--- config.mk ---
export PLATFORM = asap7
export DESIGN_NAME = hazard_scoreboard_ctrl_flat
export DESIGN_NICKNAME = d
export VERILOG_FILES = /design/src/rtl/core_isa_pkg.sv /design/src/rtl/hazard_scoreboard_ctrl_if.sv /design/src/rtl/reg_pend_counter.sv /design/src/rtl/hazard_scoreboard_ctrl.sv /design/src/flat_wrapper.sv
export SDC_FILE = /design/constraint.sdc
export NUM_CORES = 1
export LEC_CHECK = 0
export BUFFER_PORTS_ARGS = -buffer_cell BUFx2_ASAP7_75t_R
export CAP_MARGIN = 25
export CORE_MARGIN = 3
export CORE_UTILIZATION = 45
export CORNER = TC
export CTS_BUF_LIST = BUFx8_ASAP7_75t_R
export CTS_CLUSTER_SIZE = 10
export DETAILED_ROUTE_END_ITERATION = 12
export GPL_ROUTABILITY_DRIVEN = 0
export GPL_TIMING_DRIVEN = 0
export PLACE_DENSITY = 0.65
export SLEW_MARGIN = 25
export SYNTH_ARGS = -nofsm -noshare
export SYNTH_HDL_FRONTEND = slang
export SYNTH_SLANG_ARGS = --single-unit
--- constraint.sdc ---
# times in ps, capacitances in fF
create_clock -name clk -period 970 [get_ports clk]
set_clock_uncertainty 15 [all_clocks]
set_input_delay 145.5 -clock clk [delete_from_list [all_inputs] [get_ports clk]]
set_output_delay 145.5 -clock clk [all_outputs]
set_load 2 [all_outputs]
--- src/rtl/core_isa_pkg.sv ---
// ISA constants and decode helpers shared by the core's ID-stage logic.
package core_isa_pkg;

   localparam logic [5:0] OP_ADD  = 6'b000000;
   localparam logic [5:0] OP_SUB  = 6'b000001;
   localparam logic [5:0] OP_AND  = 6'b000010;
   localparam logic [5:0] OP_OR   = 6'b000011;
   localparam logic [5:0] OP_CMP  = 6'b000100;
   localparam logic [5:0] OP_MUL  = 6'b000101;
   localparam logic [5:0] OP_LW   = 6'b001000;
   localparam logic [5:0] OP_SW   = 6'b001001;
   localparam logic [5:0] OP_ADDI = 6'b001010;
   localparam logic [5:0] OP_SUBI = 6'b001011;
   localparam logic [5:0] OP_CMPI = 6'b001100;
   localparam logic [5:0] OP_HLT  = 6'b111111;

   typedef enum logic [2:0] {RR_ALU, RM_ALU, LOAD, STORE, HALT} instr_type_e;

   function automatic logic [5:0] ir_opcode(input logic [31:0] ir);
      return ir[31:26];
   endfunction

   function automatic logic [4:0] ir_rs(input logic [31:0] ir);
      return ir[25:21];
   endfunction

   function automatic logic [4:0] ir_rt(input logic [31:0] ir);
      return ir[20:16];
   endfunction

   function automatic logic [4:0] ir_rd(input logic [31:0] ir);
      return ir[15:11];
   endfunction

   // Undefined opcodes decode as HALT so a bad fetch stops the core.
   function automatic instr_type_e decode_type(input logic [5:0] op);
      instr_type_e t;
      case (op)
         OP_ADD, OP_SUB, OP_AND, OP_OR, OP_CMP, OP_MUL: t = RR_ALU;
         OP_ADDI, OP_SUBI, OP_CMPI:                     t = RM_ALU;
         OP_LW:                                         t = LOAD;
         OP_SW:                                         t = STORE;
         default:                                       t = HALT;
      endcase
      return t;
   endfunction

endpackage

--- src/rtl/hazard_scoreboard_ctrl_if.sv ---
// ID/WB-side signal bundle of the issue controller.
interface hazard_scoreboard_ctrl_if #(
   parameter int unsigned CNT_W = 16
);
   logic             id_valid;
   logic [31:0]      id_ir;
   logic             wb_valid;
   logic [4:0]       wb_dst;
   logic             flush;
   logic             id_stall;
   logic             issue;
   logic             halted;
   logic [31:0]      pending;
   logic [CNT_W-1:0] stall_cnt;
   logic             err_underflow;

   modport master (
      output id_valid, id_ir, wb_valid, wb_dst, flush,
      input  id_stall, issue, halted, pending, stall_cnt, err_underflow
   );

   modport slave (
      input  id_valid, id_ir, wb_valid, wb_dst, flush,
      output id_stall, issue, halted, pending, stall_cnt, err_underflow
   );
endinterface

--- src/rtl/reg_pend_counter.sv ---
// Outstanding-write counter for one architectural register.
module reg_pend_counter #(
   parameter int unsigned PEND_W = 2
) (
   input  logic              clk,
   input  logic              rst,
   input  logic              inc,
   input  logic              dec,
   input  logic              clr,
   output logic [PEND_W-1:0] count,
   output logic              underflow
);

   // A decrement that finds the count already empty is a WB with no matching issue.
   assign underflow = dec && (count == '0);

   always_ff @(posedge clk) begin
      if (rst || clr) begin
         count <= '0;
      end else if (inc && !dec) begin
         count <= count + PEND_W'(1);
      end else if (dec && !inc && (count != '0)) begin
         count <= count - PEND_W'(1);
      end
   end

endmodule

--- src/rtl/hazard_scoreboard_ctrl.sv ---
// ID-stage issue controller: RAW scoreboard, halt latch and stall-cycle counter.
module hazard_scoreboard_ctrl
   import core_isa_pkg::*;
#(
   parameter int unsigned PEND_W = 2,
   parameter int unsigned CNT_W  = 16
) (
   input logic                     clk,
   input logic                     rst,
   hazard_scoreboard_ctrl_if.slave bus
);

   instr_type_e       itype;
   logic [4:0]        rs, rt, dst;
   logic              reads_rs, reads_rt, writes, halting;
   logic [PEND_W-1:0] cnt [32];
   logic [31:0]       pend;
   logic [31:0]       uflow;
   logic              src_hazard, dst_full, stall, issue_now;
   logic              halted_r, err_r;
   logic [CNT_W-1:0]  stall_cnt_r;
   logic              unused_ir;

   assign unused_ir = ^bus.id_ir[10:0];

   always_comb begin
      itype    = decode_type(ir_opcode(bus.id_ir));
      rs       = ir_rs(bus.id_ir);
      rt       = ir_rt(bus.id_ir);
      reads_rs = (itype != HALT);
      reads_rt = (itype == RR_ALU) || (itype == STORE);
      writes   = (itype == RR_ALU) || (itype == RM_ALU) || (itype == LOAD);
      halting  = (itype == HALT);
      dst      = (itype == RR_ALU) ? ir_rd(bus.id_ir) : rt;
   end

   assign cnt[0]   = '0;
   assign uflow[0] = 1'b0;

   for (genvar r = 1; r < 32; r++) begin : g_cnt
      reg_pend_counter #(
         .PEND_W(PEND_W)
      ) u_cnt (
         .clk      (clk),
         .rst      (rst),
         .inc      (issue_now && writes && (dst == 5'(r))),
         .dec      (bus.wb_valid && (bus.wb_dst == 5'(r))),
         .clr      (bus.flush),
         .count    (cnt[r]),
         .underflow(uflow[r])
      );
   end

   always_comb begin
      pend = '0;
      for (int i = 0; i < 32; i++) begin
         pend[i] = |cnt[i];
      end
   end

   // Counts are taken at the start of the cycle, so a same-cycle WB never releases a stall.
   assign src_hazard = (reads_rs && pend[rs]) || (reads_rt && pend[rt]);
   assign dst_full   = writes && (dst != 5'd0) && (cnt[dst] == {PEND_W{1'b1}});
   assign stall      = bus.id_valid && (halted_r || src_hazard || dst_full);
   assign issue_now  = bus.id_valid && !stall;

   always_ff @(posedge clk) begin
      if (rst) begin
         halted_r    <= 1'b0;
         err_r       <= 1'b0;
         stall_cnt_r <= '0;
      end else begin
         if (issue_now && halting) halted_r <= 1'b1;
         if (|uflow) err_r <= 1'b1;
         if (stall && (stall_cnt_r != '1)) stall_cnt_r <= stall_cnt_r + CNT_W'(1);
      end
   end

   assign bus.id_stall      = stall;
   assign bus.issue         = issue_now;
   assign bus.halted        = halted_r;
   assign bus.pending       = pend;
   assign bus.stall_cnt     = stall_cnt_r;
   assign bus.err_underflow = err_r;

endmodule
--- src/flat_wrapper.sv ---
// flat-port wrapper written by rule: the top's interface ports become plain ports
module hazard_scoreboard_ctrl_flat import core_isa_pkg::*;
#(
   parameter int unsigned PEND_W = 2,
   parameter int unsigned CNT_W  = 16
)
  (clk, rst, bus_id_valid, bus_id_ir, bus_wb_valid, bus_wb_dst, bus_flush, bus_id_stall, bus_issue, bus_halted, bus_pending, bus_stall_cnt, bus_err_underflow);
  hazard_scoreboard_ctrl_if #(.CNT_W(CNT_W)) bus_i ();
  input logic clk;
  input logic rst;
  input wire logic [$bits(bus_i.id_valid)-1:0] bus_id_valid;
  input wire logic [$bits(bus_i.id_ir)-1:0] bus_id_ir;
  input wire logic [$bits(bus_i.wb_valid)-1:0] bus_wb_valid;
  input wire logic [$bits(bus_i.wb_dst)-1:0] bus_wb_dst;
  input wire logic [$bits(bus_i.flush)-1:0] bus_flush;
  output wire logic [$bits(bus_i.id_stall)-1:0] bus_id_stall;
  output wire logic [$bits(bus_i.issue)-1:0] bus_issue;
  output wire logic [$bits(bus_i.halted)-1:0] bus_halted;
  output wire logic [$bits(bus_i.pending)-1:0] bus_pending;
  output wire logic [$bits(bus_i.stall_cnt)-1:0] bus_stall_cnt;
  output wire logic [$bits(bus_i.err_underflow)-1:0] bus_err_underflow;
  assign bus_i.id_valid = bus_id_valid;
  assign bus_i.id_ir = bus_id_ir;
  assign bus_i.wb_valid = bus_wb_valid;
  assign bus_i.wb_dst = bus_wb_dst;
  assign bus_i.flush = bus_flush;
  assign bus_id_stall = bus_i.id_stall;
  assign bus_issue = bus_i.issue;
  assign bus_halted = bus_i.halted;
  assign bus_pending = bus_i.pending;
  assign bus_stall_cnt = bus_i.stall_cnt;
  assign bus_err_underflow = bus_i.err_underflow;
  hazard_scoreboard_ctrl #(.PEND_W(PEND_W), .CNT_W(CNT_W)) u_core (.clk(clk), .rst(rst), .bus(bus_i));
endmodule
==> results.tsv, run 1 <==
stage	metric	value	unit
run	cap_violations	0	
floorplanning	dieArea	501	um^2
drt	drt_first_pass_iters	4	
cells_and_area	antenna_cells	0	
synth	yosysSeqAreaShare	0.193	
synth	synth_cells	1086	
synth	ys_top_cells_by_count	INVx1, AO21x1, NAND2x1, DFFHQNx1, AND3x1	
drt	vias	11925	
critical_path	reg2reg_depth	11	
clock_network	cts_made_buffers	9	
floorplanning	num_rows	59	
synth	yosys.area.top_type_share	0.193	
place	io_buffer_count	78	
power_and_ir_drop	vdd_ir_drop_max	832	uV
clock_network	cts_resized	0	
power_and_ir_drop	switching_share	0.345	
global_routing	grt_pass1_wl	6060	um
synth	synthFlopType	DFFHQNx1	
clock_network	cts_setup_buffers	0	
cells_and_area	drive_gt1_frac	0.328	
floorplanning	chipWidth	22.4	um
clock_network	cts.hold.buffers_added	0	
timing	tns	0	ps
critical_path	endpoint_kind	output pin	
timing	hold_viol_final	0	
floorplanning	io_pins	94	
drt	vias_per_cell	9.19	
synth	yosysMostFrequentCell	INVx1	
power_and_ir_drop	p_seq_frac	0.419	
hold_path	holdPathStages	1	
floorplanning	core_area	260	um^2
global_routing	grt_pass1_vias	9901	
power_and_ir_drop	p_per_area	1770	nW/um^2
power_and_ir_drop	combinationalPowerShare	0.231	
synth	ys_async_sr_fraction	0	
global_routing	grt_max_degree	17	
clock_network	htree_levels	3	
cells_and_area	fill_cells	1506	
power_and_ir_drop	p_clk_frac	0.350	
critical_path	worstPathRequired	810	ps
timing	max_freq	1.26	GHz
critical_path	cp_max_fo	10	
place	hpwl	3340	um
timing	slew_viol_final	0	
cells_and_area	regArea	23.3	um^2
critical_path	crit_type	in2out	
synth	ys_warn_count	1	
power_and_ir_drop	switchingPower	0.0000810	W
clock_network	cts_root_buf	BUFx8	
cells_and_area	syn2layout_area_growth	9.98	%
hold_path	hp-class	reg2reg	
drt	final_antenna_net_count	0	
clock_network	clock_latency	60	ps
synth	syn_area	121	um^2
floorplanning	initial_core_util	0.465	
timing	relSlewSlack	0.681	
critical_path	critPathLaunchType	input pin	
clock_network	path_clk_slew	19	ps
place	pre_cts_ws	197	ps
timing	period_minus_slack	791	ps
floorplanning	die_h	22.4	um
timing	timing.final.ws_setup	179	ps
run_status	outcome	finished, final reports clean	
power_and_ir_drop	intPower	0.000154	W
critical_path	r2r_slack	434	ps
timing	rsz0062_at_grt	false	
cells_and_area	nets	1217	
critical_path	worstPathArrival	630	ps
synth	postSynthAreaPerCell	0.111	um^2
timing	fin_crit_sh	0.815	
drt	wl_per_cell	3.26	um
clock_network	cts_sinks	80	
global_routing	gr-total-overflow	0	
clock_network	clockBufferDepth	2	
timing	setup_viol	0	
clock_network	tritoncts	done	
global_routing	grt_use_total	0.0964	
synth	yosysTopAreaCell	DFFHQNx1	
power_and_ir_drop	p_leak	126	nW
synth	synth.distinct_cells	41	
synth	synth-seq-cells	80	
synth	synth_nets	1128	
drt	drcViolationCount	0	
drt	drt_iter0_markers	349	
cells_and_area	multi_input_area	86.9	um^2
synth	netlist_top_cells_area	DFFHQNx1, AO21x1, NAND2x1	
drt	routed_wl	4240	um
timing	worstMarginPinSlew	102	ps
==> registers in the layout (all words and copies together), names as in the netlist <==
signal                    count
u_core.g_cnt.u_cnt.count     62
u_core.bus.stall_cnt         16
u_core.bus.err_underflow      1
u_core.bus.halted             1
==> area by class of cell <==
class,count,area share
well taps,118,0.0259
clock buffers,9,0.0118
tie cells,1,0.000329
flip-flops and latches,80,0.176
clock inverters,7,0.0102
repair buffers,78,0.0428
multi-input cells,821,0.654
plain buffers,78,0.0443
inverters,106,0.0350
==> layer usage <==
| metal | global-route usage | wire [um] |
|---|---|---|
| M4 | 0.0325 | 643 |
| M5 | 0.0301 | 188 |
| M2 | 0.217 | 1440 |
| M6 | 0 | 0 |
| M3 | 0.188 | 1970 |
| M7 | 0 | 0 |
==> kinds of logic after synthesis <==
logic type,share of synthesized area
compound gates,0.346
simple gates,0.372
other cells,0.000362
buf+inv,0.0872
flops,0.193
xor+xnor,0.00133
==> worst max-delay path, stage by stage <==
cell and delay [ps]:
BUFx2 22, AOI211x1 41, AND2x2 48, BUFx3 37
OAI21x1 49, NAND2x1 28, OA33x2 43, AOI22x1 44
AND3x1 52, OA31x2 50, BUFx4f 34, BUFx2 26
==> cells in the final DEF (no fill, tap or decap), types with 25 or more instances in the layout <==
master and count:
AND2x2 65, AND3x1 76, AND4x1 43, AO21x1 87, AOI21x1 53, BUFx2 148, DFFHQNx1 80, INVx1 105
NAND2x1 85, NOR2x1 25, OA211x2 47, OA21x2 57, OAI21x1 36, OR3x1 56, OR4x1 44
==> per-stage QoR <==
step	utilization	cell area (um^2)	power, W	instances	hold slack (ps)
after detailed placement	0.500	130	0.000155	1282	38.7
after CTS	0.512	133	0.000234	1298	38.8
after global placement	0.500	130	0.000155	1282	38.2
after floorplan	-	121	0.000143	1086	36.9
after global routing	0.512	133	0.000239	1298	41.6
final	0.512	133	0.000235	1298	38.4
==> path summary, 6_finish.rpt <==
kind | endpoint | startpoint
max reg2reg | u_core.g_cnt[26].u_cnt.count[1]$_SDFFE_PP0P_ | u_core.g_cnt[8].u_cnt.count[1]$_SDFFE_PP0P_
min | u_core.bus.halted$_SDFFE_PP0P_ | u_core.bus.halted$_SDFFE_PP0P_
min reg2reg | u_core.bus.halted$_SDFFE_PP0P_ | u_core.bus.halted$_SDFFE_PP0P_
max | bus_id_stall | bus_id_ir[27]
==> power groups by stage <==
stage | clock (W) | sequential [W] | combinational (W)
after floorplan | 0 | 0.000102 | 0.0000402
after global placement | 0 | 0.000102 | 0.0000528
after detailed placement | 0 | 0.000102 | 0.0000529
after CTS | 0.0000822 | 0.0000986 | 0.0000530
after global routing | 0.0000855 | 0.0000983 | 0.0000554
final | 0.0000823 | 0.0000984 | 0.0000543
(Power assumes the default switching activity.)
==> inputs of run 2 (changes only) <==
PLACE_DENSITY = 0.68   (was 0.65)
clock period = 670 ps   (was 970 ps; I/O delays follow)
==> run 2 against run 1 <==
Compared with the run above: die area did not move; sequential share of layout area increased by 0.073 points; critical path depth unchanged; critical endpoint unchanged.
==> results.tsv, run 2 (synthesis results as in run 1) <==
stage	metric	value	unit
clock_network	clockBufferDepth	2	
cells_and_area	antenna_cells	0	
floorplanning	die_h	22.4	um
clock_network	cts_sinks	80	
drt	drt_first_pass_iters	4	
run_status	outcome	finished, final reports clean	
hold_path	hp-class	reg2reg	
critical_path	critPathLaunchType	input pin	
critical_path	cp_max_fo	10	
cells_and_area	nets	1221	
place	placed_area	130	um^2
critical_path	r2r_start	u_core.g_cnt[8].u_cnt.count[0]$_SDFFE_PP0P_	
place	pre_cts_ws	-10.5	ps
cells_and_area	largest_register_ffs	62	
drt	drt_iter0_markers	363	
clock_network	cts_root_buf	BUFx8	
critical_path	reg2reg_depth	11	
critical_path	startpoint	bus_id_ir[27]	
critical_path	cp-endpoint	bus_id_stall	
timing	tns	0	ps
timing	worstMarginPinSlew	101	ps
drt	drcViolationCount	0	
global_routing	grt_use_total	0.0952	
critical_path	regToRegEndpoint	u_core.g_cnt[26].u_cnt.count[0]$_SDFFE_PP0P_	
timing	relSlewSlack	0.684	
clock_network	cts_made_buffers	9	
place	io_buffer_count	78	
floorplanning	core_area	260	um^2
critical_path	endpoint_kind	output pin	
floorplanning	chipWidth	22.4	um
cells_and_area	drive_gt1_frac	0.331	
clock_network	cts.hold.buffers_added	0	
drt	vias_per_cell	9.11	
timing	setup_viol	0	
critical_path	r2r_slack	137	ps
timing	slew_viol_final	0	
critical_path	crit_type	in2out	
power_and_ir_drop	p_leak	126	nW
global_routing	gr-total-overflow	0	
drt	vias	11854	
cells_and_area	final_cell_mix	BUFx2, INVx1, AO21x1	
global_routing	grt_max_degree	14	
drt	routed_wl	4200	um
floorplanning	dieArea	501	um^2
critical_path	worstPathRequired	555	ps
timing	timing.final.ws_setup	11.7	ps
floorplanning	num_rows	59	
global_routing	grt_pass1_vias	9730	
timing	period_minus_slack	658	ps
timing	hold_viol_final	0	
timing	rsz0062_at_grt	false	
timing	max_freq	1.52	GHz
drt	final_antenna_net_count	0	
clock_network	clock_latency	57	ps
power_and_ir_drop	p_per_area	2470	nW/um^2
clock_network	path_clk_slew	17	ps
run	cap_violations	0	
place	hpwl	3300	um
clock_network	tritoncts	done	
power_and_ir_drop	vdd_ir_drop_max	1380	uV
timing	fin_crit_sh	0.983	
global_routing	grt_pass1_wl	5970	um
clock_network	htree_levels	3	
cells_and_area	mostFrequentLayoutCell	BUFx2	
cells_and_area	largest-register	u_core.g_cnt.u_cnt.count	
floorplanning	io_pins	94	
critical_path	worstPathArrival	543	ps
cells_and_area	syn2layout_area_growth	9.52	%
floorplanning	initial_core_util	0.465	
cells_and_area	fin_area	132	um^2
drt	wl_per_cell	3.23	um
## run 2: cell types whose count changed in the layout (fill, tap and decap cells not counted), sizes merged
cell	before	now
INV	110	112
CKINVDC	3	0
BUF	165	169
## run 2: metal layers
layer / vias up / global-route usage / routed length, um
M2: 6334 / 0.216 / 1360
M6: 0 / 0 / 4
M1: 4204 / - / -
M4: 143 / 0.0325 / 704
M5: 6 / 0.0217 / 145
M3: 1167 / 0.190 / 1990
M7: - / 0 / 0
## run 2: repair_timing
item,4_1_cts,5_1_grt
gates cloned,0,0
endpoints found under the hold margin,0,0
setup buffers,1,3
endpoints found under the setup margin,1,1
resized for setup,0,1
pin swaps,1,1
## run 2: report_power, final
group          internal (W)  switching [W]  total [W]
registers          0.000142    0.000000746   0.000143
clock network     0.0000491      0.0000566   0.000106
logic             0.0000288      0.0000498  0.0000787
total              0.000220       0.000107   0.000327
## run 2: worst min-delay path by stage
stage,slack (ps),from,endpoint,cells after the start
after CTS,39,u_core.bus.halted$_SDFFE_PP0P_,u_core.bus.halted$_SDFFE_PP0P_,1
after floorplan,37,u_core.bus.halted$_SDFFE_PP0P_,u_core.bus.halted$_SDFFE_PP0P_,1
after global placement,38,u_core.bus.halted$_SDFFE_PP0P_,u_core.bus.halted$_SDFFE_PP0P_,1
after detailed placement,39,u_core.bus.halted$_SDFFE_PP0P_,u_core.bus.halted$_SDFFE_PP0P_,1
final,38,u_core.bus.halted$_SDFFE_PP0P_,u_core.bus.halted$_SDFFE_PP0P_,1
after global routing,39,u_core.bus.halted$_SDFFE_PP0P_,u_core.bus.halted$_SDFFE_PP0P_,1
## run 2: layout make-up
| cell class | instances | area [um^2] |
|---|---|---|
| Buffer | 78 | 5.89 |
| Clock buffer | 9 | 1.57 |
| Clock inverter | 6 | 0.437 |
| Fill cell | 1482 | 127 |
| Inverter | 106 | 4.65 |
| Multi-Input combinational cell | 821 | 86.9 |
| Sequential cell | 80 | 23.3 |
| Tap cell | 118 | 3.44 |
| Tie cell | 1 | 0.0437 |
| Timing Repair Buffer | 82 | 6.04 |
## run 2: worst max-delay path, stage by stage
cell and delay (ps):
BUFx2 23, AOI211x1 39, BUFx3 41, AND3x1 44, NOR2x1 34, AND2x2 30
OA33x2 43, AOI22x1 29, AND3x1 43, OA31x2 48, BUFx4f 34, BUFx2 26
## run 2: stage by stage
step	util	power [W]	instances	hold WS, ps
floorplan	-	0.000206	1086	36.9
global placement	0.500	0.000224	1282	38.3
detailed placement	0.500	0.000225	1282	38.7
CTS	0.508	0.000326	1298	38.8
global route	0.509	0.000333	1301	39.4
finish	0.509	0.000327	1301	38.3
==> inputs of run 3 (changes only) <==
CORE_ASPECT_RATIO = 0.5   (was unset)
==> run 3 against run 2 <==
Compared with the run above: power up 2.8%; setup slack better by 6.0 ps; die area up 2.4%; highest routed layer unchanged.
==> results.tsv, run 3 (synthesis results as in run 1) <==
stage	metric	value	unit
place	io_buffer_count	78	
cells_and_area	syn2layout_area_growth	8.75	%
floorplanning	chipWidth	29.2	um
critical_path	endpoint_kind	output pin	
cells_and_area	final_cell_mix	BUFx2, INVx1, AO21x1	
cells_and_area	fill_cells	1410	
run	cap_violations	0	
power_and_ir_drop	vdd_ir_drop_max	1040	uV
run_status	outcome	finished, final reports clean	
timing	rsz0062_at_grt	false	
critical_path	startpoint	bus_id_ir[27]	
critical_path	r2r_slack	135	ps
global_routing	grt_pass1_wl	6060	um
timing	slew_viol_final	0	
cells_and_area	nets	1219	
drt	routed_wl	4240	um
critical_path	crit_type	in2out	
critical_path	path_delay_family	compound AO/OA/AOI/OAI gates	
critical_path	cp_max_fo	10	
timing	period_minus_slack	652	ps
critical_path	cp_num_cells	12	
clock_network	clock_latency	60	ps
power_and_ir_drop	p_leak	126	nW
floorplanning	core_area	262	um^2
critical_path	reg2reg_depth	11	
critical_path	crit_buf_inv	4	
drt	final_antenna_net_count	0	
critical_path	r2r_start	u_core.g_cnt[8].u_cnt.count[0]$_SDFFE_PP0P_	
critical_path	crit_slowest_cell	OA31x2	
place	hpwl	3330	um
cells_and_area	mostFrequentLayoutCell	BUFx2	
drt	wl_m4	792	um
timing	max_freq	1.53	GHz
drt	drcViolationCount	0	
timing	worstMarginPinSlew	97.6	ps
timing	fin_crit_sh	0.974	
cells_and_area	drive_gt1_frac	0.330	
drt	vias_per_cell	9.49	
clock_network	cts_sinks	80	
drt	wl_per_cell	3.35	um
floorplanning	dieArea	513	um^2
drt	wl_m3	1890	um
drt	vias	12020	
place	pre_cts_ws	-19.9	ps
clock_network	clockBufferDepth	2	
critical_path	critPathLaunchType	input pin	
clock_network	tritoncts	done	
global_routing	grt_use_total	0.0957	
cells_and_area	largest-register	u_core.g_cnt.u_cnt.count	
drt	drt_first_pass_iters	4	
clock_network	htree_levels	3	
floorplanning	die_h	17.6	um
critical_path	worstPathArrival	537	ps
critical_path	crit_chain	BUFx2 > AOI211x1 > AND2x2 > BUFx3 > AND3x1 > AOI21x1 > OA221x2 > AOI22x1 > AND3x1 > OA31x2 > BUFx4f > BUFx2	
critical_path	cp-endpoint	bus_id_stall	
cells_and_area	antenna_cells	0	
clock_network	path_clk_slew	18	ps
global_routing	gr-total-overflow	0	
power_and_ir_drop	p_per_area	2560	nW/um^2
timing	setup_viol	0	
timing	tns	0	ps
global_routing	grt_max_degree	16	
clock_network	cts_made_buffers	9	
floorplanning	initial_core_util	0.461	
timing	hold_viol_final	0	
critical_path	worstPathRequired	555	ps
global_routing	grt_pass1_vias	10287	
critical_path	slowest_delay	51	ps
floorplanning	io_pins	94	
hold_path	hp-class	reg2reg	
clock_network	cts_root_buf	BUFx8	
timing	timing.final.ws_setup	17.7	ps
critical_path	regToRegEndpoint	u_core.g_cnt[26].u_cnt.count[1]$_SDFFE_PP0P_	
floorplanning	num_rows	42	
clock_network	cts.hold.buffers_added	0	
timing	relSlewSlack	0.695	
drt	m2Wirelength	1310	um
drt	drt_iter0_markers	398	
cells_and_area	largest_register_ffs	62	
[run 3: cell types whose count changed in the layout (fill, tap and decap cells not counted)]
cell / change
INVx2: -1
INVx6: +1
BUFx3: -2
INVx3: -1
INVx5: +1
INVx8: +1
[run 3: timing repair]
action	4_1_cts	5_1_grt
gates resized for setup	0	1
pin swaps	2	0
hold endpoints to repair	0	0
setup buffers	2	0
endpoints found under the setup margin	1	1
[run 3: per-stage QoR]
step / util / total power, W / hold slack, ps / std cells / instance area, um^2
finish: 0.501 / 0.000336 / 38.8 / 1266 / 131
global route: 0.501 / 0.000343 / 41.2 / 1266 / 131
CTS: 0.501 / 0.000335 / 39.2 / 1266 / 131
detailed placement: 0.492 / 0.000225 / 39.1 / 1248 / 129
global placement: 0.492 / 0.000224 / 38.7 / 1248 / 129
floorplan: - / 0.000206 / 36.9 / 1086 / 121
[run 3: how the worst min path moves through the flow]
stage,from,end,slack [ps],cells past startpoint
6_report,u_core.bus.halted$_SDFFE_PP0P_,u_core.bus.halted$_SDFFE_PP0P_,39,1
2_1_floorplan,u_core.bus.halted$_SDFFE_PP0P_,u_core.bus.halted$_SDFFE_PP0P_,37,1
3_3_place_gp,u_core.bus.halted$_SDFFE_PP0P_,u_core.bus.halted$_SDFFE_PP0P_,39,1
3_5_place_dp,u_core.bus.halted$_SDFFE_PP0P_,u_core.bus.halted$_SDFFE_PP0P_,39,1
5_1_grt,u_core.bus.halted$_SDFFE_PP0P_,u_core.bus.halted$_SDFFE_PP0P_,41,1
4_1_cts,u_core.bus.halted$_SDFFE_PP0P_,u_core.bus.halted$_SDFFE_PP0P_,39,1
[run 3: metal layers]
metal,GRT usage,vias to the layer above,share of wire
M3,0.183,1336,0.45
M6,0.00196,0,0.0042
M7,0,-,0
M1,-,4201,-
M5,0.0328,12,0.055
M4,0.0509,211,0.19
M2,0.198,6260,0.31
[run 3: area by class of cell]
| class | instances | area, um^2 | area share |
|---|---|---|---|
| inverter | 106 | 4.65 | 0.0354 |
| clock buffer | 9 | 1.57 | 0.0120 |
| tap | 84 | 2.45 | 0.0186 |
| buffer | 78 | 5.89 | 0.0448 |
| multi-input combinational | 821 | 86.9 | 0.662 |
| sequential | 80 | 23.3 | 0.178 |
| timing repair buffer | 80 | 5.86 | 0.0446 |
| clock inverter | 7 | 0.671 | 0.00510 |
| tie | 1 | 0.0437 | 0.000333 |
[run 3: worst register-to-register path: stages (launching register included)]
cell	delay [ps]
DFFHQNx1	82
NAND2x1	37
OA211x2	44
OA33x2	40
AO221x1	28
OA211x2	45
OR3x1	52
BUFx3	39
OR5x1	61
OR3x1	41
AO21x1	24
AOI21x1	12
[run 3: where the power goes]
part / internal, W / total, W / switching [W]
clock: 0.0000515 / 0.000114 / 0.0000627
sequential: 0.000142 / 0.000143 / 0.000000767
combinational: 0.0000288 / 0.0000792 / 0.0000503
